This run uses the ASAP7 PDK with modified .lib files. The gates' delay, capacitance and power values were changed, so the results differ from those of the original ASAP7. The other PDK files (.lef, .gds, wire RC) are unchanged.

### src/rtl/gcd_operand_sequencer.sv
// Feeds an operand pair serially to a GCD core, waits for completion with a
// timeout, and presents the result downstream on a valid/ready handshake.
module gcd_operand_sequencer #(
    parameter int DATA_W  = 8,
    parameter int TIMEOUT = 1023
) (
    input  logic              i_clk,
    input  logic              i_rst,
    input  logic              i_valid,
    input  logic [DATA_W-1:0] i_op_a,
    input  logic [DATA_W-1:0] i_op_b,
    output logic              o_ready,
    output logic [DATA_W-1:0] o_data,
    output logic              o_start,
    input  logic              i_done,
    input  logic [DATA_W-1:0] i_result,
    output logic              o_res_valid,
    output logic [DATA_W-1:0] o_res,
    output logic              o_res_err,
    input  logic              i_res_ready,
    output logic [2:0]        o_state
);

    // Handshakes: a transfer happens on a rising edge where valid and ready are
    // both high; upstream uses i_valid/o_ready, downstream o_res_valid/i_res_ready.

    localparam int CNT_W = (TIMEOUT < 1) ? 1 : $clog2(TIMEOUT + 1);
    localparam logic [CNT_W-1:0] CNT_LAST = CNT_W'((TIMEOUT < 1) ? 0 : TIMEOUT - 1);

    typedef enum logic [2:0] {
        S_IDLE   = 3'd0,
        S_LOAD_A = 3'd1,
        S_LOAD_B = 3'd2,
        S_WAIT   = 3'd3,
        S_OUT    = 3'd4
    } state_t;

    state_t            state_q, state_d;
    logic [DATA_W-1:0] a_q, a_d;
    logic [DATA_W-1:0] b_q, b_d;
    logic [DATA_W-1:0] res_q, res_d;
    logic              err_q, err_d;
    logic [CNT_W-1:0]  cnt_q, cnt_d;

    always_ff @(posedge i_clk or posedge i_rst) begin
        if (i_rst) begin
            state_q <= S_IDLE;
        end else begin
            state_q <= state_d;
        end
    end

    always_ff @(posedge i_clk or posedge i_rst) begin
        if (i_rst) begin
            a_q   <= '0;
            b_q   <= '0;
            res_q <= '0;
            err_q <= 1'b0;
            cnt_q <= '0;
        end else begin
            a_q   <= a_d;
            b_q   <= b_d;
            res_q <= res_d;
            err_q <= err_d;
            cnt_q <= cnt_d;
        end
    end

    always_comb begin
        state_d = state_q;
        a_d     = a_q;
        b_d     = b_q;
        res_d   = res_q;
        err_d   = err_q;
        cnt_d   = cnt_q;
        case (state_q)
            S_IDLE: begin
                if (i_valid) begin
                    a_d = i_op_a;
                    b_d = i_op_b;
                    // gcd(0,x) = x, so a zero operand never involves the core
                    if (i_op_a == '0) begin
                        res_d   = i_op_b;
                        err_d   = 1'b0;
                        state_d = S_OUT;
                    end else if (i_op_b == '0) begin
                        res_d   = i_op_a;
                        err_d   = 1'b0;
                        state_d = S_OUT;
                    end else begin
                        state_d = S_LOAD_A;
                    end
                end
            end
            S_LOAD_A: state_d = S_LOAD_B;
            S_LOAD_B: begin
                cnt_d   = '0;
                state_d = S_WAIT;
            end
            S_WAIT: begin
                // done takes priority over a timeout landing in the same cycle
                if (i_done) begin
                    res_d   = i_result;
                    err_d   = 1'b0;
                    state_d = S_OUT;
                end else begin
                    cnt_d = cnt_q + CNT_W'(1);
                    if (cnt_q == CNT_LAST) begin
                        res_d   = '0;
                        err_d   = 1'b1;
                        state_d = S_OUT;
                    end
                end
            end
            S_OUT: begin
                if (i_res_ready) begin
                    state_d = S_IDLE;
                end
            end
            default: state_d = S_IDLE;
        endcase
    end

    always_comb begin
        o_ready     = (state_q == S_IDLE);
        o_start     = (state_q == S_LOAD_A);
        o_res_valid = (state_q == S_OUT);
        o_res       = res_q;
        o_res_err   = err_q;
        o_state     = state_q;
        o_data      = '0;
        case (state_q)
            S_LOAD_A:        o_data = a_q;
            S_LOAD_B, S_WAIT: o_data = b_q;
            default:         o_data = '0;
        endcase
    end

endmodule

### config.mk
export PLATFORM = asap7
export DESIGN_NAME = gcd_operand_sequencer
export DESIGN_NICKNAME = d
export VERILOG_FILES = /design/src/rtl/gcd_operand_sequencer.sv
export SDC_FILE = /design/constraint.sdc
export NUM_CORES = 1
export LEC_CHECK = 0
export ABC_CLOCK_PERIOD_IN_PS = 670
export BC_NLDM_LIB_FILES = /design/modified/asap7sc7p5t_AO_RVT_FF_nldm_211120.lib /design/modified/asap7sc7p5t_INVBUF_RVT_FF_nldm_220122.lib /design/modified/asap7sc7p5t_OA_RVT_FF_nldm_211120.lib /design/modified/asap7sc7p5t_SIMPLE_RVT_FF_nldm_211120.lib /design/modified/asap7sc7p5t_SEQ_RVT_FF_nldm_220123.lib
export BUFFER_PORTS_ARGS = -buffer_cell BUFx3_ASAP7_75t_R
export CAP_MARGIN = 20
export CORE_ASPECT_RATIO = 0.5
export CORE_UTILIZATION = 39
export CORNER = BC
export CTS_CLUSTER_SIZE = 12
export DETAILED_ROUTE_END_ITERATION = 16
export PLACE_DENSITY_LB_ADDON = 0.15
export SLEW_MARGIN = 20
export SYNTH_ARGS = -nofsm -noshare
export SYNTH_HDL_FRONTEND = slang
export SYNTH_SLANG_ARGS = --single-unit
### constraint.sdc
# times in ps, capacitances in fF
create_clock -name i_clk -period 670 [get_ports i_clk]
set_input_delay 67 -clock i_clk [delete_from_list [all_inputs] [get_ports i_clk]]
set_output_delay 67 -clock i_clk [all_outputs]
set_load 0.5 [all_outputs]
### asap7_excerpts/config.mk
# Some lines of asap7/config.mk
# The design's config.mk overrides what is set with ?=.
export DONT_USE_CELLS          = *x1p*_ASAP7* *xp*_ASAP7*
export DONT_USE_CELLS          += SDF* ICG*
export MIN_ROUTING_LAYER       ?= M2
export MIN_CLK_ROUTING_LAYER   ?= M4
export MAX_ROUTING_LAYER       ?= M7
### asap7_excerpts/tech.lef
# Some lines of asap7/lef/asap7_tech_1x_201209.lef
LAYER M1
  TYPE ROUTING ;
  DIRECTION VERTICAL ;
  PITCH 0.036 ;
  WIDTH 0.018 ;
END M1
LAYER M2
  TYPE ROUTING ;
  DIRECTION HORIZONTAL ;
  WIDTH 0.018 ;
  PITCH 0.045 0.036 ;
END M2
LAYER M3
  TYPE ROUTING ;
  DIRECTION VERTICAL ;
  PITCH 0.036 ;
  WIDTH 0.018 ;
END M3
LAYER M4
  TYPE ROUTING ;
  DIRECTION HORIZONTAL ;
  PITCH 0.048 ;
  WIDTH 0.024 ;
END M4
LAYER M5
  TYPE ROUTING ;
  DIRECTION VERTICAL ;
  PITCH 0.048 ;
  WIDTH 0.024 ;
END M5
LAYER M6
  TYPE ROUTING ;
  DIRECTION HORIZONTAL ;
  PITCH 0.064 ;
  WIDTH 0.032 ;
END M6
LAYER M7
  TYPE ROUTING ;
  DIRECTION VERTICAL ;
  PITCH 0.064 ;
  WIDTH 0.032 ;
  TYPE ROUTING ;
  DIRECTION VERTICAL ;
END M7
# Some lines of asap7/lef/asap7sc7p5t_28_R_1x_220121a.lef
SITE asap7sc7p5t
  CLASS CORE ;
  SIZE 0.054 BY 0.270 ;
END asap7sc7p5t
### asap7_excerpts/setRC.tcl
# Some lines of asap7/setRC.tcl
# Resistance in kohm and capacitance in fF, per um of wire. Final timing uses extracted values instead.
set_layer_rc -layer M2 -resistance 4.62311E-02 -capacitance 1.84542E-01
set_layer_rc -layer M3 -resistance 3.63251E-02 -capacitance 1.53955E-01
set_layer_rc -layer M4 -resistance 2.03083E-02 -capacitance 1.89434E-01
set_layer_rc -layer M5 -resistance 1.93005E-02 -capacitance 1.71593E-01
set_layer_rc -layer M6 -resistance 1.18619E-02 -capacitance 1.76146E-01
set_layer_rc -layer M7 -resistance 1.25311E-02 -capacitance 1.47030E-01
set_wire_rc -signal -resistance 3.23151E-02 -capacitance 1.73323E-01
set_wire_rc -clock -resistance 5.13971E-02 -capacitance 1.44549E-01
### asap7_excerpts/modified/cells.lib
/* Modified .lib (not the original ASAP7 values) */
/* Excerpt of the modified library that the flow read. Cells: for some kinds of gate, the type with
   the most total area after synthesis of the first run. It also covers part of the worst setup path
   after layout of the first run. Delay tables are given for some arcs of that path, cut to the rows
   and columns near its slews and loads. Further tables are examples, with their first few index
   points only. All files have the units and conditions of the first. Everything else is left out.
   */
/* /design/modified/asap7sc7p5t_AO_RVT_FF_nldm_211120.lib (modified) */
library (asap7sc7p5t_AO_RVT_FF_nldm_211120) {
  delay_model : table_lookup;
  capacitive_load_unit (1,ff);
  leakage_power_unit : "1pW";
  time_unit : "1ps";
  voltage_unit : "1V";
  nom_voltage : 0.77;
  lu_table_template (delay_template_7x7_x1) {
    variable_1 : input_net_transition;
    variable_2 : total_output_net_capacitance;
  }
  power_lut_template (power_template_7x7_x1) {
    variable_1 : input_transition_time;
    variable_2 : total_output_net_capacitance;
  }
  cell (AO31x2_ASAP7_75t_R) {
    area : 0.23328;
    leakage_power () {
      value : 157.324;
    }
    pin (Y) {
      direction : output;
      function : "(A1 * A2 * A3) + (B)";
      timing () {
        related_pin : "A1";
        timing_sense : positive_unate;
        timing_type : combinational;
        cell_rise (delay_template_7x7_x1) {
          index_1 ("5, 10");
          index_2 ("1.44, 2.88, 5.76");
          values ( \
            "16.7473, 19.5299, 24.308", \
            "18.2699, 21.053, 25.7622" \
          );
        }
      }
      internal_power () {
        related_pin : "B";
        when : "(!A1 * !A2 * !A3)";
        rise_power (power_template_7x7_x1) {
          index_1 ("5, 10");
          index_2 ("1.44, 2.88, 5.76");
          values ( \
            "0.325129, 0.34496, 0.365813", \
            "0.30331, 0.319941, 0.340936" \
          );
        }
      }
    }
    pin (A1) {
      direction : input;
      capacitance : 1.24898;
      rise_capacitance : 1.23244;
      fall_capacitance : 1.24898;
    }
    pin (A2) {
      direction : input;
      capacitance : 1.16925;
      rise_capacitance : 1.16925;
      fall_capacitance : 1.16759;
    }
    pin (A3) {
      direction : input;
      capacitance : 1.15908;
      rise_capacitance : 1.15908;
      fall_capacitance : 1.15749;
    }
    pin (B) {
      direction : input;
      capacitance : 1.00593;
      rise_capacitance : 1.00593;
      fall_capacitance : 1.00524;
    }
  }
}
/* /design/modified/asap7sc7p5t_INVBUF_RVT_FF_nldm_220122.lib (modified) */
library (asap7sc7p5t_INVBUF_RVT_FF_nldm_211120) {
  lu_table_template (delay_template_7x7_x1) {
    variable_1 : input_net_transition;
    variable_2 : total_output_net_capacitance;
  }
  cell (BUFx2_ASAP7_75t_R) {
    area : 0.0729;
    leakage_power () {
      value : 103.505;
    }
    pin (Y) {
      direction : output;
      function : "A";
    }
    pin (A) {
      direction : input;
      capacitance : 0.646287;
      rise_capacitance : 0.646287;
      fall_capacitance : 0.645911;
    }
  }
  cell (BUFx3_ASAP7_75t_R) {
    area : 0.08748;
    pin (Y) {
      direction : output;
      function : "A";
      timing () {
        related_pin : "A";
        timing_sense : positive_unate;
        timing_type : combinational;
        cell_rise (delay_template_7x7_x1) {
          index_1 ("20, 40");
          index_2 ("1.44, 2.88");
          values ( \
            "25.6373, 28.3419", \
            "31.4231, 34.2282" \
          );
        }
      }
    }
    pin (A) {
      direction : input;
      capacitance : 0.776735;
      rise_capacitance : 0.77657;
      fall_capacitance : 0.776735;
    }
  }
  cell (INVx1_ASAP7_75t_R) {
    area : 0.04374;
    leakage_power () {
      value : 34.5732;
    }
    pin (Y) {
      direction : output;
      function : "!A";
      timing () {
        related_pin : "A";
        timing_sense : negative_unate;
        timing_type : combinational;
        cell_rise (delay_template_7x7_x1) {
          index_1 ("40, 80, 160");
          index_2 ("0.72, 1.44");
          values ( \
            "18.4163, 24.4641", \
            "24.753, 33.0564", \
            "33.9829, 45.0054" \
          );
        }
      }
    }
    pin (A) {
      direction : input;
      capacitance : 0.724739;
      rise_capacitance : 0.724699;
      fall_capacitance : 0.724739;
    }
  }
  cell (INVx2_ASAP7_75t_R) {
    area : 0.05832;
    pin (Y) {
      direction : output;
      function : "!A";
      timing () {
        related_pin : "A";
        timing_sense : negative_unate;
        timing_type : combinational;
        cell_fall (delay_template_7x7_x1) {
          index_1 ("20, 40");
          index_2 ("2.88, 5.76, 11.52");
          values ( \
            "15.6546, 22.5001, 33.4064", \
            "20.0782, 29.2185, 42.9054" \
          );
        }
      }
    }
    pin (A) {
      direction : input;
      capacitance : 1.39968;
      rise_capacitance : 1.39866;
      fall_capacitance : 1.39968;
    }
  }
}
/* /design/modified/asap7sc7p5t_OA_RVT_FF_nldm_211120.lib (modified) */
library (asap7sc7p5t_OA_RVT_FF_nldm_211120) {
  lu_table_template (delay_template_7x7_x1) {
    variable_1 : input_net_transition;
    variable_2 : total_output_net_capacitance;
  }
  power_lut_template (power_template_7x7_x1) {
    variable_1 : input_transition_time;
    variable_2 : total_output_net_capacitance;
  }
  cell (OA21x2_ASAP7_75t_R) {
    area : 0.10206;
    leakage_power () {
      value : 127.864;
    }
    pin (Y) {
      direction : output;
      function : "(A1 * B) + (A2 * B)";
      timing () {
        related_pin : "A1";
        timing_sense : positive_unate;
        timing_type : combinational;
        cell_rise (delay_template_7x7_x1) {
          index_1 ("5, 10");
          index_2 ("1.44, 2.88, 5.76");
          values ( \
            "17.5159, 20.35, 25.2044", \
            "19.1526, 21.9873, 26.838" \
          );
        }
      }
      internal_power () {
        related_pin : "B";
        when : "(!A1 * A2)";
        rise_power (power_template_7x7_x1) {
          index_1 ("5, 10, 20");
          index_2 ("1.44, 2.88");
          values ( \
            "0.252054, 0.263718", \
            "0.245205, 0.256095", \
            "0.239684, 0.247477" \
          );
        }
      }
    }
    pin (A1) {
      direction : input;
      capacitance : 0.556521;
      rise_capacitance : 0.549108;
      fall_capacitance : 0.556521;
    }
    pin (A2) {
      direction : input;
      capacitance : 0.583641;
      rise_capacitance : 0.583641;
      fall_capacitance : 0.583579;
    }
    pin (B) {
      direction : input;
      capacitance : 0.572689;
      rise_capacitance : 0.572689;
      fall_capacitance : 0.566327;
    }
  }
}
/* /design/modified/asap7sc7p5t_SIMPLE_RVT_FF_nldm_211120.lib (modified) */
library (asap7sc7p5t_SIMPLE_RVT_FF_nldm_250407) {
  lu_table_template (delay_template_7x7) {
    variable_1 : input_net_transition;
    variable_2 : total_output_net_capacitance;
  }
  cell (AND3x1_ASAP7_75t_R) {
    area : 0.08748;
    cell_leakage_power : 81.8925;
    leakage_power () {
      value : 81.8925;
    }
    pin (Y) {
      direction : output;
      function : "(A * B * C)";
      timing () {
        related_pin : "A";
        timing_sense : positive_unate;
        timing_type : combinational;
        cell_rise (delay_template_7x7) {
          index_1 ("5, 10");
          index_2 ("0.72, 1.44, 2.88");
          values ( \
            "19.8827, 23.1141, 28.632", \
            "21.4677, 24.6812, 30.1905" \
          );
        }
      }
    }
    pin (A) {
      direction : input;
      capacitance : 0.56839;
      rise_capacitance : 0.567607;
      fall_capacitance : 0.56839;
    }
    pin (B) {
      direction : input;
      capacitance : 0.532829;
      rise_capacitance : 0.532829;
      fall_capacitance : 0.52311;
    }
    pin (C) {
      direction : input;
      capacitance : 0.561513;
      rise_capacitance : 0.561513;
      fall_capacitance : 0.551126;
    }
  }
  cell (NAND2x1_ASAP7_75t_R) {
    area : 0.08748;
    cell_leakage_power : 64.2601;
    leakage_power () {
      value : 64.2601;
    }
    pin (Y) {
      direction : output;
      function : "(!A) + (!B)";
      timing () {
        related_pin : "A";
        timing_sense : negative_unate;
        timing_type : combinational;
        cell_rise (delay_template_7x7) {
          index_1 ("5, 10");
          index_2 ("0.72, 1.44, 2.88");
          values ( \
            "8.14269, 10.2451, 14.3318", \
            "9.86368, 11.9786, 16.0931" \
          );
        }
      }
    }
    pin (A) {
      direction : input;
      capacitance : 1.13293;
      rise_capacitance : 1.13293;
      fall_capacitance : 1.09758;
    }
    pin (B) {
      direction : input;
      capacitance : 1.13458;
      rise_capacitance : 1.13289;
      fall_capacitance : 1.13458;
    }
  }
  cell (OR3x1_ASAP7_75t_R) {
    area : 0.08748;
    pin (Y) {
      direction : output;
      function : "(A) + (B) + (C)";
      timing () {
        related_pin : "B";
        timing_sense : positive_unate;
        timing_type : combinational;
        cell_fall (delay_template_7x7) {
          index_1 ("20, 40");
          index_2 ("11.52, 23.04");
          values ( \
            "101.753, 155.729", \
            "109.726, 163.759" \
          );
        }
      }
    }
    pin (A) {
      direction : input;
      capacitance : 0.692917;
      rise_capacitance : 0.692917;
      fall_capacitance : 0.691615;
    }
    pin (B) {
      direction : input;
      capacitance : 0.649978;
      rise_capacitance : 0.637548;
      fall_capacitance : 0.649978;
    }
    pin (C) {
      direction : input;
      capacitance : 0.685044;
      rise_capacitance : 0.671153;
      fall_capacitance : 0.685044;
    }
  }
  cell (OR4x1_ASAP7_75t_R) {
    area : 0.10206;
    cell_leakage_power : 64.1927;
    leakage_power () {
      value : 64.1927;
    }
    pin (Y) {
      direction : output;
      function : "(A) + (B) + (C) + (D)";
    }
    pin (A) {
      direction : input;
      capacitance : 0.696346;
      rise_capacitance : 0.696346;
      fall_capacitance : 0.694703;
    }
    pin (B) {
      direction : input;
      capacitance : 0.650464;
      rise_capacitance : 0.638273;
      fall_capacitance : 0.650464;
    }
    pin (C) {
      direction : input;
      capacitance : 0.649074;
      rise_capacitance : 0.635646;
      fall_capacitance : 0.649074;
    }
    pin (D) {
      direction : input;
      capacitance : 0.66827;
      rise_capacitance : 0.65367;
      fall_capacitance : 0.66827;
    }
  }
  cell (TIEHIx1_ASAP7_75t_R) {
    area : 0.04374;
    cell_leakage_power : 1.16754;
    leakage_power () {
      value : 1.16754;
    }
    pin (H) {
      direction : output;
      function : "1";
    }
  }
  cell (XOR2x2_ASAP7_75t_R) {
    area : 0.16038;
    cell_leakage_power : 160.874;
    leakage_power () {
      value : 160.874;
    }
    pin (Y) {
      direction : output;
      function : "(A * !B) + (!A * B)";
      timing () {
        related_pin : "A";
        timing_sense : non_unate;
        timing_type : combinational;
        cell_rise (delay_template_7x7) {
          index_1 ("5, 10");
          index_2 ("1.44, 2.88, 5.76");
          values ( \
            "44.8294, 49.8466, 58.3874", \
            "47.677, 52.7022, 61.2413" \
          );
        }
      }
    }
    pin (A) {
      direction : input;
      capacitance : 0.946035;
      rise_capacitance : 0.872783;
      fall_capacitance : 0.946035;
    }
    pin (B) {
      direction : input;
      capacitance : 1.02765;
      rise_capacitance : 1.02765;
      fall_capacitance : 1.02144;
    }
  }
}
/* /design/modified/asap7sc7p5t_SEQ_RVT_FF_nldm_220123.lib (modified) */
library (asap7sc7p5t_SEQ_RVT_FF_nldm_220123) {
  lu_table_template (delay_template_7x7) {
    variable_1 : input_net_transition;
    variable_2 : total_output_net_capacitance;
  }
  power_lut_template (passive_power_template_7x1) {
    variable_1 : input_transition_time;
  }
  cell (DFFASRHQNx1_ASAP7_75t_R) {
    area : 0.37908;
    leakage_power () {
      value : 150.63;
    }
    pin (QN) {
      direction : output;
      function : "IQN";
      timing () {
        related_pin : "CLK";
        timing_sense : non_unate;
        timing_type : rising_edge;
        cell_rise (delay_template_7x7) {
          index_1 ("20, 40");
          index_2 ("2.88, 5.76");
          values ( \
            "56.606, 67.4465", \
            "61.0057, 71.8454" \
          );
        }
      }
    }
    pin (CLK) {
      direction : input;
      capacitance : 0.558499;
      rise_capacitance : 0.558499;
      fall_capacitance : 0.558283;
      internal_power () {
        when : "(!D * !RESETN * !SETN * !QN)";
        rise_power (passive_power_template_7x1) {
          index_1 ("5, 10, 20");
          values ( \
            "0.551925, 0.543939, 0.536204" \
          );
        }
      }
    }
    pin (D) {
      direction : input;
      capacitance : 0.692006;
      rise_capacitance : 0.692006;
      fall_capacitance : 0.688767;
    }
    pin (RESETN) {
      direction : input;
      capacitance : 0.891229;
      rise_capacitance : 0.891229;
      fall_capacitance : 0.888336;
    }
    pin (SETN) {
      direction : input;
      capacitance : 1.29255;
      rise_capacitance : 1.28994;
      fall_capacitance : 1.29255;
    }
    ff (IQN,IQNN) {
      clear : "!SETN";
      clocked_on : "CLK";
      next_state : "!D";
      preset : "!RESETN";
    }
  }
}
(results with the modified .lib)
# After elaboration in Yosys (flattened, before gate mapping)
# Cells that the tools add are included.
[totals] word_cells=49 n_memories=0 register_bits=38 romBits=0 input_bits=29 mem_bits_rw=0 out_inout_bits=23 latch_bits=0
[op_classes] n_bitwise=0 shift=0 addsub=1 div_mod_pow=0 n_mux=22 eq_ne=10 n_mul=0 n_reduce_logical=10 order_cmp=0
[ops] operator="$mux W8" count=5
[ops] operator="$pmux W8 S2" count=2
[ops] operator="$pmux W10 S2" count=1
[ops] operator="$mux W3" count=6
[ops] operator="$logic_not A8 Y1" count=2
[ops] operator="$pmux W3 S5" count=1
[ops] operator="$add A10 B1 Y10 const B" count=1
[ops] operator="$eq A10 B10 Y1 const B" count=1
[ops] operator="$mux W10" count=1
[ops] operator="$eq A3 B2 Y1 const B" count=2
[ops] operator="$mux W1" count=5
[ops] operator="$ne A2 B2 Y1 const B" count=2
[ops] operator="$reduce_and A2 Y1" count=2
[ops] operator="$reduce_and A4 Y1" count=1
[ops] operator="$reduce_bool A2 Y1" count=2
[ops] operator="$eq A3 B1 Y1 const B" count=1
[ops] operator="$eq A3 B3 Y1 const B" count=1
[ops] operator="$logic_not A3 Y1" count=1
[ops] operator="$ne A3 B1 Y1 const B" count=1
[ops] operator="$ne A3 B3 Y1 const B" count=1
[ops] operator="$reduce_and A3 Y1" count=1
[ops] operator="$ne A2 B1 Y1 const B" count=1
[ops] operator="$pmux W1 S2" count=1
[ops] operator="$reduce_or A2 Y1" count=1

# Logic depth before layout (Yosys ltp)
# Gate-level depths: netlist of the first run.
[depth] ltp_word=5 mapped_depth=8 ltp_nobuf=7

# Worst setup path before layout of the first run
# No wires, ideal clock.
[synth_timing] path_type="register -> register" from="register cnt_q[2]" to="register cnt_q[9]" path_stages_with_launch=6 setup_ps=16.6 period_less_slack_ps=336.9 t_arrival_ps=320.4 path_slack_ps=333.1 path_cell_list="DFFASRHQNx1 OR4x1 OR3x2 OR5x1 XOR2x2 AND2x4"
[synth_via] elab_chain_cells=3
[synth_lines] item="start, declared" line="43" rtl="logic [CNT_W-1:0] cnt_q, cnt_d;"
[synth_lines] item="start signal, assigned" line="65" rtl="cnt_q <= cnt_d;"
[synth_lines] item="$add A10 B1 Y10" line="107" rtl="cnt_d = cnt_q + CNT_W'(1);"
[synth_lines] item="$mux W10" line="102" rtl="if (i_done) begin"
[synth_lines] item="$pmux W10 S2" line="76" rtl="case (state_q)"
# Every way passes these cells. The select of a mux whose other input is x is not followed.
# A chain may end at the register's enable or synchronous reset.

# Final worst setup path of the first run
[layout_timing] from="register state_q[1], in the netlist o_state[1]" to="output port o_start"
[layout_via] elab_chain_cells=1
[layout_lines] item="start, declared" line="38" rtl="state_t state_q, state_d;"
[layout_lines] item="start signal, assigned" line="49" rtl="state_q <= state_d;"
[layout_lines] item="$eq A3 B1 Y1" line="126" rtl="o_start = (state_q == S_LOAD_A);"
[layout_lines] item="end, declared" line="14" rtl="output logic o_start,"
# Every way passes these cells.

# Cells and area after synthesis of the first run, for the excerpt's cell types
[synth_cell_usage] lib_cell="DFFASRHQNx1" count=38 area_um2=14.405
[synth_cell_usage] lib_cell="OA21x2" count=25 area_um2=2.552
[synth_cell_usage] lib_cell="AO31x2" count=8 area_um2=1.866
[synth_cell_usage] lib_cell="NAND2x1" count=21 area_um2=1.837
[synth_cell_usage] lib_cell="OR4x1" count=8 area_um2=0.816
[synth_cell_usage] lib_cell="XOR2x2" count=4 area_um2=0.642
[synth_cell_usage] lib_cell="AND3x1" count=7 area_um2=0.612
[synth_cell_usage] lib_cell="INVx1" count=14 area_um2=0.612
[synth_cell_usage] lib_cell="OR3x1" count=5 area_um2=0.437
[synth_cell_usage] lib_cell="BUFx2" count=5 area_um2=0.364
[synth_cell_usage] lib_cell="BUFx3" count=2 area_um2=0.175
[synth_cell_usage] lib_cell="INVx2" count=1 area_um2=0.058
[synth_cell_usage] lib_cell="TIEHIx1" count=1 area_um2=0.044
[synth_cell_usage] lib_cell="other types (18)" count=46 area_um2=6.080
[synth_cell_usage] lib_cell="total" count=185 area_um2=30.501

# Cell delays on the worst setup path of the routed design of the first run
# With extracted wires. A load is pins plus wire; the timer also models wire resistance, so a delay can differ from the table's value at that load.
[layout_path_start] path_type="register -> output" launch_clk_at_ps=70.5
[layout_arcs] lib_cell="DFFASRHQNx1" pins="CLK to QN" edges="rise to rise" input_wire_delay_ps=0.0 input_transition_ps=25.3 load_fF=3.67 arc_delay_ps=60.6 out_arrival_ps=131.1
[layout_arcs] lib_cell="INVx2" pins="A to Y" edges="rise to fall" input_wire_delay_ps=0.3 input_transition_ps=36.6 load_fF=5.49 arc_delay_ps=27.0 out_arrival_ps=158.5
[layout_arcs] lib_cell="OR3x1" pins="B to Y" edges="fall to fall" input_wire_delay_ps=0.2 input_transition_ps=35.1 load_fF=11.67 arc_delay_ps=106.7 out_arrival_ps=265.4
[layout_arcs] lib_cell="INVx1" pins="A to Y" edges="fall to rise" input_wire_delay_ps=3.6 input_transition_ps=131.7 load_fF=0.79 arc_delay_ps=31.7 out_arrival_ps=300.8
[layout_arcs] lib_cell="BUFx3" pins="A to Y" edges="rise to rise" input_wire_delay_ps=0.0 input_transition_ps=39.5 load_fF=0.72 arc_delay_ps=29.9 out_arrival_ps=330.7
[layout_capture] t_arrival_ps=330.7 t_required_ps=603.0 path_slack_ps=272.3

(results with the modified .lib)
==> out/metrics.csv, run 1 <==
stage,metric,value,unit
synth,Syn Std Cell Area,30.5,um^2
synth,"Avg Cell Area, Syn",0.165,um^2
timing,Final Cycle Share,0.594,
cts,post-cts resize count,0,
cts,CTS sink cnt,38,
setup_path,Required @ worst endpoint,603,ps
min_path,Hold WC Path Type,in -> reg,
setup_path,CP Class,reg -> out,
setup_path,WP buf/inv,3,
min_path,hold path depth,2,
cts,CTS hold repair buffers,0,
timing,worst-margin pin slew,213,ps
grt,gr busiest metal,M2,
synth,Gate Count Post-Synth,185,
setup_path,cell family with most CP delay,simple AND/OR/NAND/NOR gates,
setup_path,Critical Path AT,331,ps
floorplanning,Die Height,8.25,um
grt,largest net degree at the start of global routing,39,
floorplanning,initial core utilization,0.412,
timing,clk_skew,3.50,ps
floorplanning,IO Count,52,
grt,M3 Use GR,0.127,
place,gpl congestion,0.544,
timing,total negative setup slack,0,ps
route,drt first pass iters,3,
synth,top cell type's share of synthesized area,0.472,
cts,H-Tree Depth,2,
floorplanning,DIE WIDTH,14.5,um
place,# placed instances,309,
place,PortBufs,51,
grt,grt M2 use,0.158,
cells_and_area,area of the multi-input gates,14.5,um^2
setup_path,Reg2Reg Setup Slack,320,ps
cells_and_area,Area Overhead vs Synth,24.2,%
cts,clock latency on the worst-skew pair,71,ps
timing,Final Hold Fails,0,
cells_and_area,fin cells,315,
grt,M4 Usage GRT,0.0271,
synth,yosys warns,1,
setup_path,reg2reg start,o_state[1],
status,outcome,finished clean,
floorplanning,row count,22,
grt,vias in the first global route,2056,
grt,first-pass GRT wire length,1.03,mm
synth,"flops & latches, synth",38,
route,Initial DRC Count,70,
cts,TritonCTS Buffers,5,
synth,"Seq/Total Area, Yosys",0.472,
floorplanning,die area,120,um^2
cts,setup repair bufs after CTS,0,
min_path,Hold Crit Start,i_op_b[5],
route,via count,2195,
timing,worst relative slew slack,0.333,
setup_path,Crit Path Max Fanout,10,
route,Residual DRC,0,
synth,"count leader, synth",DFFASRHQNx1,
timing,crit path time final,398,ps
power,Worst IR Drop VDD,0.00499,V
power,power density cells,17000,mW/mm^2
synth,synth top area cells,"DFFASRHQNx1 (47%), OA21x2 (8.4%), AO31x2 (6.1%), NAND2x1 (6.0%), AO222x2 (4.6%)",
synth,Synth top cells by count,"DFFASRHQNx1 (38), OA21x2 (25), NAND2x1 (21), INVx1 (14)",
floorplanning,core box area,74.1,um^2
cells_and_area,nets,301,
timing,final worst slack,272,ps
cts,root buffer cell,BUFx4,
run,MaxCap Viol Count,0,
grt,gr ovfl total,0,
setup_path,critical-path cell list,INVx2 > OR3x1 > INVx1 > BUFx3,
setup_path,highest-delay cell along the critical path,OR3x1,
timing,hold_ws,15.4,ps
place,detailed placement HPWL,498,um
cells_and_area,fraction of layout cells with a size suffix above 1,0.439,
cts,Clock Path Buffers,2,
place,Place WS,325,ps
cells_and_area,n_diodes,0,
synth,"Primary FF master, synth",DFFASRHQNx1,
setup_path,crit end category,output port,
synth,Netlist cell types,31,
route,mean routed wirelength per cell,2.09,um
synth,Post-synth ARST share,1.00,
synth,biggest area consumer among synthesized cells,DFFASRHQNx1,
setup_path,Register-to-Register Path Depth,5,
timing,max-slew violation count,0,
cts,clock transition at the registers of the reported paths,28,ps
setup_path,Critical Path Source Type,register,
min_path,hold worst-path end,b_q[5],
route,via/cell ratio,6.97,
power,Pleak,17.8,nW
cells_and_area,Filler cells,386,
timing,unrepaired setup endpoints after global routing,no,
cts,CTS tree,done,
route,aggregate routed wire length,657,um
setup_path,"slowest stage delay, CP",107,ps
cells_and_area,FF+latch area,14.4,um^2
route,Final ANT Viol Nets,0,
timing,Setup-failing EPs final,0,
grt,GRT Total Usage,0.0699,
timing,Fmax,2510,MHz
setup_path,worst r2r dst,cnt_q[4],
area by class of cell:
class | count | area share
Multi-Input combinational cell | 120 | 0.382
Sequential cell | 38 | 0.380
Timing Repair Buffer | 51 | 0.118
Tie cell | 38 | 0.0439
Tap cell | 44 | 0.0339
Inverter | 18 | 0.0239
Clock buffer | 6 | 0.0181
how the worst max path moves through the flow:
| stage | slack [ps] | cells after the start | to | startpoint |
|---|---|---|---|---|
| after global placement | 327 | 5 | cnt_q[9] | cnt_q[2] |
| after global routing | 257 | 4 | o_start | o_state[1] |
| after detailed placement | 325 | 5 | cnt_q[9] | cnt_q[2] |
| after CTS | 271 | 4 | o_start | o_state[2] |
| final | 272 | 4 | o_start | o_state[1] |
| after floorplan | 333 | 5 | cnt_q[9] | cnt_q[2] |
stage by stage:
| step | power, mW | area [um^2] | util |
|---|---|---|---|
| after global placement | 0.572 | 37.2 | 0.502 |
| after detailed placement | 0.575 | 37.2 | 0.502 |
| after global routing | 0.664 | 37.9 | 0.511 |
| final | 0.646 | 37.9 | 0.511 |
| after CTS | 0.649 | 37.9 | 0.511 |
| after floorplan | 0.480 | 32.1 | - |
cells by family (layout without fill, tap and decap cells):
family / after synthesis / after routing / share of synthesized area
other: 1 / 38 / 0.00143
buffers and inverters: 26 / 75 / 0.0516
DFF: 38 / 38 / 0.472
and+or+nand+nor: 54 / 54 / 0.171
AOI/OAI and AO/OA: 62 / 62 / 0.283
xor gates and xnor gates: 4 / 4 / 0.0210
cells in the final DEF, fill, tap and decap left out:
cell type	netlist	layout
AND2x2	4	4
AND2x4	1	1
AND3x1	7	7
AND4x1	1	1
AO21x1	3	3
AO222x2	8	8
AO31x2	8	8
AO32x1	1	1
AOI211x1	1	1
AOI21x1	2	2
BUFx3	2	51
BUFx4	0	5
BUFx8	0	1
DFFASRHQNx1	38	38
INVx1	14	13
INVx2	1	2
INVx3	3	3
NAND2x1	21	21
NAND3x2	1	1
OA21x2	25	25
OA221x2	1	1
OA22x2	1	1
OAI21x1	4	4
OAI22x1	8	8
OR2x2	1	1
OR3x1	5	5
OR3x2	3	3
OR4x1	8	8
OR5x1	2	2
TIEHIx1	1	38
XOR2x2	4	4
state kept, by name, summed over array words and instances, names as in the netlist:
register / flops
o_res_err: 1
cnt_q: 10
o_res: 8
a_q: 8
o_state: 3
b_q: 8
power by group:
part           internal, mW  switching [mW]
clock                0.0478          0.0283
sequential            0.213          0.0263
combinational         0.212           0.118
total                 0.473           0.173
layer usage:
layer  share of wire  up-vias  wire length, um
M7                 0        -                0
M6                 0        0                0
M5             0.061        0               40
M4             0.088       45               58
M3              0.45      136              295
M2              0.40     1206              263
M1                 -      808                -
No activity file was read; power rests on OpenSTA's default activity.
==> run 2: changes to the inputs <==
- ABC_CLOCK_PERIOD_IN_PS: 670 -> 350
- clock period: 670 -> 350 ps (I/O delays scaled with it)
(results with the modified .lib)
==> run 2 against run 1 <==
Net effect:
- global-route usage shrank 0.10 points
- clock power grew 79%
- critical endpoint is now o_data[7]
- non-clock buffer count increased by 25
- largest power group unchanged
- worst hold slack worse by 13 ps
- combinational power is 100% higher
- total power grew 95%
- register-to-register slack worse by 300 ps
- die area stayed put
==> out/metrics.csv, run 2 (synthesis results as in run 1) <==
stage,metric,value,unit
timing,clk_skew,3.43,ps
route,via/cell ratio,6.80,
grt,first-pass GRT wire length,1.04,mm
cells_and_area,Filler cells,390,
power,Sw Share,0.270,
cells_and_area,Area Overhead vs Synth,31.1,%
place,PortBufs,51,
timing,unrepaired setup endpoints after global routing,no,
grt,gr ovfl total,0,
power,Seq pwr share,0.364,
floorplanning,Die Height,8.25,um
timing,Final Hold Fails,0,
power,Clock Power Share,0.108,
cts,CTS tree,done,
route,Residual DRC,0,
route,mean routed wirelength per cell,1.97,um
route,aggregate routed wire length,674,um
setup_path,critical-path cell list,INVx2 > OR3x1 > OAI22x1 > BUFx3,
timing,Final Cycle Share,0.962,
cells_and_area,n_diodes,0,
timing,final worst slack,13.3,ps
setup_path,highest-delay cell along the critical path,OR3x1,
cts,root buffer cell,BUFx4,
cts,H-Tree Depth,2,
grt,gr busiest metal,M2,
timing,Setup-failing EPs final,0,
route,drt first pass iters,3,
power,Pleak,20.0,nW
run,MaxCap Viol Count,0,
min_path,Hold Crit Start,i_result[1],
floorplanning,die area,120,um^2
route,Initial DRC Count,80,
cells_and_area,nets,327,
power,Worst IR Drop VDD,0.00953,V
setup_path,"slowest stage delay, CP",88,ps
timing,Fmax,2970,MHz
cts,clock latency on the worst-skew pair,71,ps
timing,worst-margin pin slew,209,ps
setup_path,Register-to-Register Path Depth,5,
cells_and_area,"most common cell after layout, fill and taps aside",BUFx3,
grt,largest net degree at the start of global routing,39,
setup_path,CP Class,reg -> out,
timing,worst relative slew slack,0.348,
floorplanning,IO Count,52,
setup_path,worst r2r dst,cnt_q[9],
place,gpl congestion,0.535,
setup_path,Critical Path Source Type,register,
power,Overall Power,1.26,mW
cts,setup repair bufs after CTS,0,
cells_and_area,"commonest cells after routing, fill and taps aside","BUFx3 (55), DFFASRHQNx1 (38), TIEHIx1 (38)",
cts,Clock Path Buffers,2,
timing,crit path time final,337,ps
cts,TritonCTS Buffers,5,
power,Int Pwr,0.918,mW
setup_path,Crit Path Max Fanout,8,
floorplanning,row count,22,
floorplanning,initial core utilization,0.412,
setup_path,Required @ worst endpoint,315,ps
place,Place WS,17.1,ps
cts,clock transition at the registers of the reported paths,28,ps
timing,max-slew violation count,0,
setup_path,crit end category,output port,
place,detailed placement HPWL,497,um
power,power density cells,31400,mW/mm^2
grt,vias in the first global route,2156,
cells_and_area,fraction of layout cells with a size suffix above 1,0.490,
grt,M3 Use GR,0.124,
cts,CTS sink cnt,38,
cells_and_area,Biggest register,cnt_q,
cells_and_area,area of the multi-input gates,14.6,um^2
timing,total negative setup slack,0,ps
setup_path,Critical Path AT,302,ps
power,Sw Pwr,0.339,mW
setup_path,reg2reg start,cnt_q[1],
floorplanning,core box area,74.1,um^2
route,Final ANT Viol Nets,0,
min_path,hold worst-path end,o_res[1],
cells_and_area,max FFs per register,10,
floorplanning,DIE WIDTH,14.5,um
grt,grt M2 use,0.160,
min_path,hold path depth,3,
status,outcome,finished clean,
min_path,Hold WC Path Type,in -> reg,
cells_and_area,FF+latch area,14.4,um^2
power,Comb power frac,0.527,
grt,GRT Total Usage,0.0689,
setup_path,Reg2Reg Setup Slack,15,ps
grt,M4 Usage GRT,0.0242,
route,via count,2327,
==> run 2: what timing repair did <==
action / 4_1_cts / 5_1_grt
setup endpoints to repair: 9 / 4
resized for setup: 1 / 0
cloned: 0 / 1
pin swaps: 0 / 1
hold endpoints to repair: 17 / 2
hold buffers: 17 / 2
==> run 2: worst max-delay path by stage <==
stage                           from         to  slack (ps)  cells after the start
final                     o_state[1]  o_data[7]          13                      4
after global routing      o_state[1]  o_data[2]           4                      4
after CTS                 o_state[1]    o_start           5                      4
after detailed placement    cnt_q[1]   cnt_q[9]          17                      5
after global placement      cnt_q[1]   cnt_q[9]          17                      5
after floorplan             cnt_q[2]   cnt_q[9]          13                      5
==> run 2: critical path: cells and delay by family, from the launching register on <==
kind	cells	cell delay, ps
AOI/OAI and AO/OA	1	23
and+or+nand+nor	1	88
DFF	1	61
buffers and inverters	2	58
==> run 2: per-stage QoR <==
stage / cells / utilization / cell area [um^2] / hold slack, ps
detailed placement: 315 / 0.511 / 37.8 / 45.8
finish: 342 / 0.540 / 40.0 / 2.18
global placement: 315 / 0.511 / 37.8 / 44.5
CTS: 339 / 0.536 / 39.7 / 0.984
floorplan: 222 / - / 32.1 / 40.5
global route: 342 / 0.540 / 40.0 / 0.0308
==> run 2: power groups by stage <==
stage	clock network, mW	logic (mW)	registers [mW]
floorplan	0	0.456	0.463
detailed placement	0	0.653	0.466
CTS	0.138	0.661	0.457
global placement	0	0.651	0.465
finish	0.136	0.663	0.458
global route	0.143	0.686	0.462
==> run 2: per-layer routing <==
| layer | part of all wire | up-vias | wire, um |
|---|---|---|---|
| M7 | 0 | - | 0 |
| M6 | 0 | 0 | 0 |
| M5 | 0.053 | 0 | 36 |
| M4 | 0.11 | 38 | 74 |
| M3 | 0.45 | 149 | 301 |
| M2 | 0.39 | 1277 | 261 |
| M1 | - | 863 | - |
==> run 2: final cells by class <==
class | instances | share of cell area
Tie cell | 38 | 0.0416
Clock buffer | 7 | 0.0164
Tap cell | 44 | 0.0321
Timing Repair Buffer | 76 | 0.162
Sequential cell | 38 | 0.360
Multi-Input combinational cell | 121 | 0.365
Inverter | 18 | 0.0226
==> run 3: changes to the inputs <==
- CORE_UTILIZATION: 39 -> 23
- GPL_TIMING_DRIVEN: not set -> 0
(results with the modified .lib)
==> run 3 against run 2 <==
Net effect:
- clock skew decreased by 0.12 ps
- first-iteration DRC count decreased by 53%
- clock power increased by 44%
- critical path type is now reg -> reg
- final cell count increased by 8.8%
- critical endpoint is now cnt_q[9]
- largest power group unchanged
==> out/metrics.csv, run 3 (synthesis results as in run 1) <==
stage,metric,value,unit
min_path,hold worst-path end,a_q[6],
cts,H-Tree Depth,2,
setup_path,CP Class,reg -> reg,
timing,unrepaired setup endpoints after global routing,no,
run,MaxCap Viol Count,0,
route,Initial DRC Count,38,
timing,Setup-failing EPs final,0,
grt,M4 Usage GRT,0.0152,
timing,clk_skew,3.31,ps
route,drt first pass iters,3,
cts,clock transition at the registers of the reported paths,29,ps
setup_path,Critical Path AT,395,ps
setup_path,Crit Path Max Fanout,4,
grt,M3 Use GR,0.102,
timing,worst-margin pin slew,107,ps
cells_and_area,FF+latch area,14.4,um^2
floorplanning,Die Height,10.1,um
floorplanning,row count,29,
floorplanning,DIE WIDTH,18.3,um
cts,CTS sink cnt,38,
grt,gr ovfl total,0,
min_path,Hold WC Path Type,in -> reg,
route,aggregate routed wire length,767,um
cts,Clock Path Buffers,2,
timing,Fmax,2960,MHz
grt,grt M2 use,0.114,
cells_and_area,Filler cells,605,
setup_path,critical-path cell list,OR4x1 > OR3x2 > OR5x1 > XOR2x2 > AND2x4,
timing,final worst slack,12.3,ps
route,Final ANT Viol Nets,0,
grt,vias in the first global route,2378,
setup_path,highest-delay cell along the critical path,OR5x1,
route,mean routed wirelength per cell,2.06,um
cells_and_area,nets,342,
route,via count,2377,
grt,gr busiest metal,M2,
timing,crit path time final,338,ps
power,Worst IR Drop VDD,0.00717,V
cts,TritonCTS Buffers,5,
floorplanning,core box area,127,um^2
floorplanning,IO Count,52,
cells_and_area,fraction of layout cells with a size suffix above 1,0.516,
cells_and_area,Biggest register,cnt_q,
cells_and_area,Area Overhead vs Synth,37.8,%
timing,max-slew violation count,0,
cells_and_area,final core utilization,0.330,
route,via/cell ratio,6.39,
place,Place WS,3.97,ps
cts,CTS tree,done,
place,dpl cell area,38.7,um^2
setup_path,crit end category,register,
floorplanning,initial core utilization,0.240,
min_path,Hold Crit Start,i_valid,
setup_path,Required @ worst endpoint,408,ps
setup_path,worst r2r dst,cnt_q[9],
power,power density cells,32000,mW/mm^2
grt,GRT Total Usage,0.0523,
place,# placed instances,333,
cells_and_area,area of the multi-input gates,14.5,um^2
place,PortBufs,51,
setup_path,Reg2Reg Setup Slack,12,ps
min_path,hold path depth,4,
setup_path,Register-to-Register Path Depth,5,
place,gpl congestion,0.560,
route,Residual DRC,0,
power,Pleak,21.6,nW
setup_path,Critical Path Source Type,register,
setup_path,reg2reg start,cnt_q[6],
grt,largest net degree at the start of global routing,20,
floorplanning,die area,185,um^2
timing,total negative setup slack,0,ps
cells_and_area,"most common cell after layout, fill and taps aside",BUFx3,
cts,clock latency on the worst-skew pair,71,ps
timing,Final Cycle Share,0.965,
cells_and_area,Final Instance Area,42.0,um^2
cells_and_area,n_diodes,0,
timing,worst relative slew slack,0.666,
cts,root buffer cell,BUFx4,
place,detailed placement HPWL,596,um
setup_path,"slowest stage delay, CP",75,ps
cells_and_area,fin cells,372,
cells_and_area,"commonest cells after routing, fill and taps aside","BUFx3 (58), DFFASRHQNx1 (38), TIEHIx1 (38)",
grt,first-pass GRT wire length,1.20,mm
timing,Final Hold Fails,0,
cells_and_area,max FFs per register,10,
status,outcome,finished clean,
[run 3: cell types whose count changed in the layout (fill, tap and decap cells not counted), sizes merged]
cell	delta
OR3	-1
BUF	+17
[run 3: layout make-up]
type | count | share of cell area
timing repair buffer | 84 | 0.171
clock buffer | 8 | 0.0236
multi-input combinational | 120 | 0.345
inverter | 18 | 0.0215
tie | 38 | 0.0396
tap | 58 | 0.0402
sequential | 38 | 0.343
buffer | 8 | 0.0167
[run 3: where the power goes]
group	switching [mW]	internal, mW
logic	0.240	0.450
clock network	0.0595	0.136
registers	0.0499	0.407
[run 3: critical path, delay by kind of cell, from the launching register on]
kind / cells / cell delay [ps]
DFF: 1 / 55
xor gates and xnor gates: 1 / 56
and+or+nand+nor: 4 / 212
[run 3: repair_timing]
item,4_1_cts,5_1_grt
pin swaps,0,1
hold endpoints to repair,28,6
setup buffers,2,2
gates resized for setup,1,0
hold buffers,21,6
setup endpoints to repair,3,1
[run 3: stage by stage]
stage	hold WS, ps	power, mW
2_1_floorplan	40.5	0.919
3_3_place_gp	45.0	1.14
3_5_place_dp	45.1	1.14
4_1_cts	0.0705	1.35
5_1_grt	1.68	1.38
6_report	5.01	1.34
[run 3: routing by layer]
layer	routed length (um)	part of all wire	up-vias
M1	-	-	892
M2	313	0.41	1318
M3	367	0.48	119
M4	43	0.056	48
M5	42	0.055	0
M6	0	0	0
M7	0	0	-
[run 3: worst max-delay path by stage]
stage          startpoint   endpoint  cells past startpoint
3_3_place_gp     cnt_q[2]   cnt_q[9]                      5
4_1_cts          cnt_q[5]   cnt_q[9]                      5
5_1_grt        o_state[1]  o_data[7]                      5
3_5_place_dp     cnt_q[2]   cnt_q[9]                      5
2_1_floorplan    cnt_q[2]   cnt_q[9]                      5
6_report         cnt_q[6]   cnt_q[9]                      5
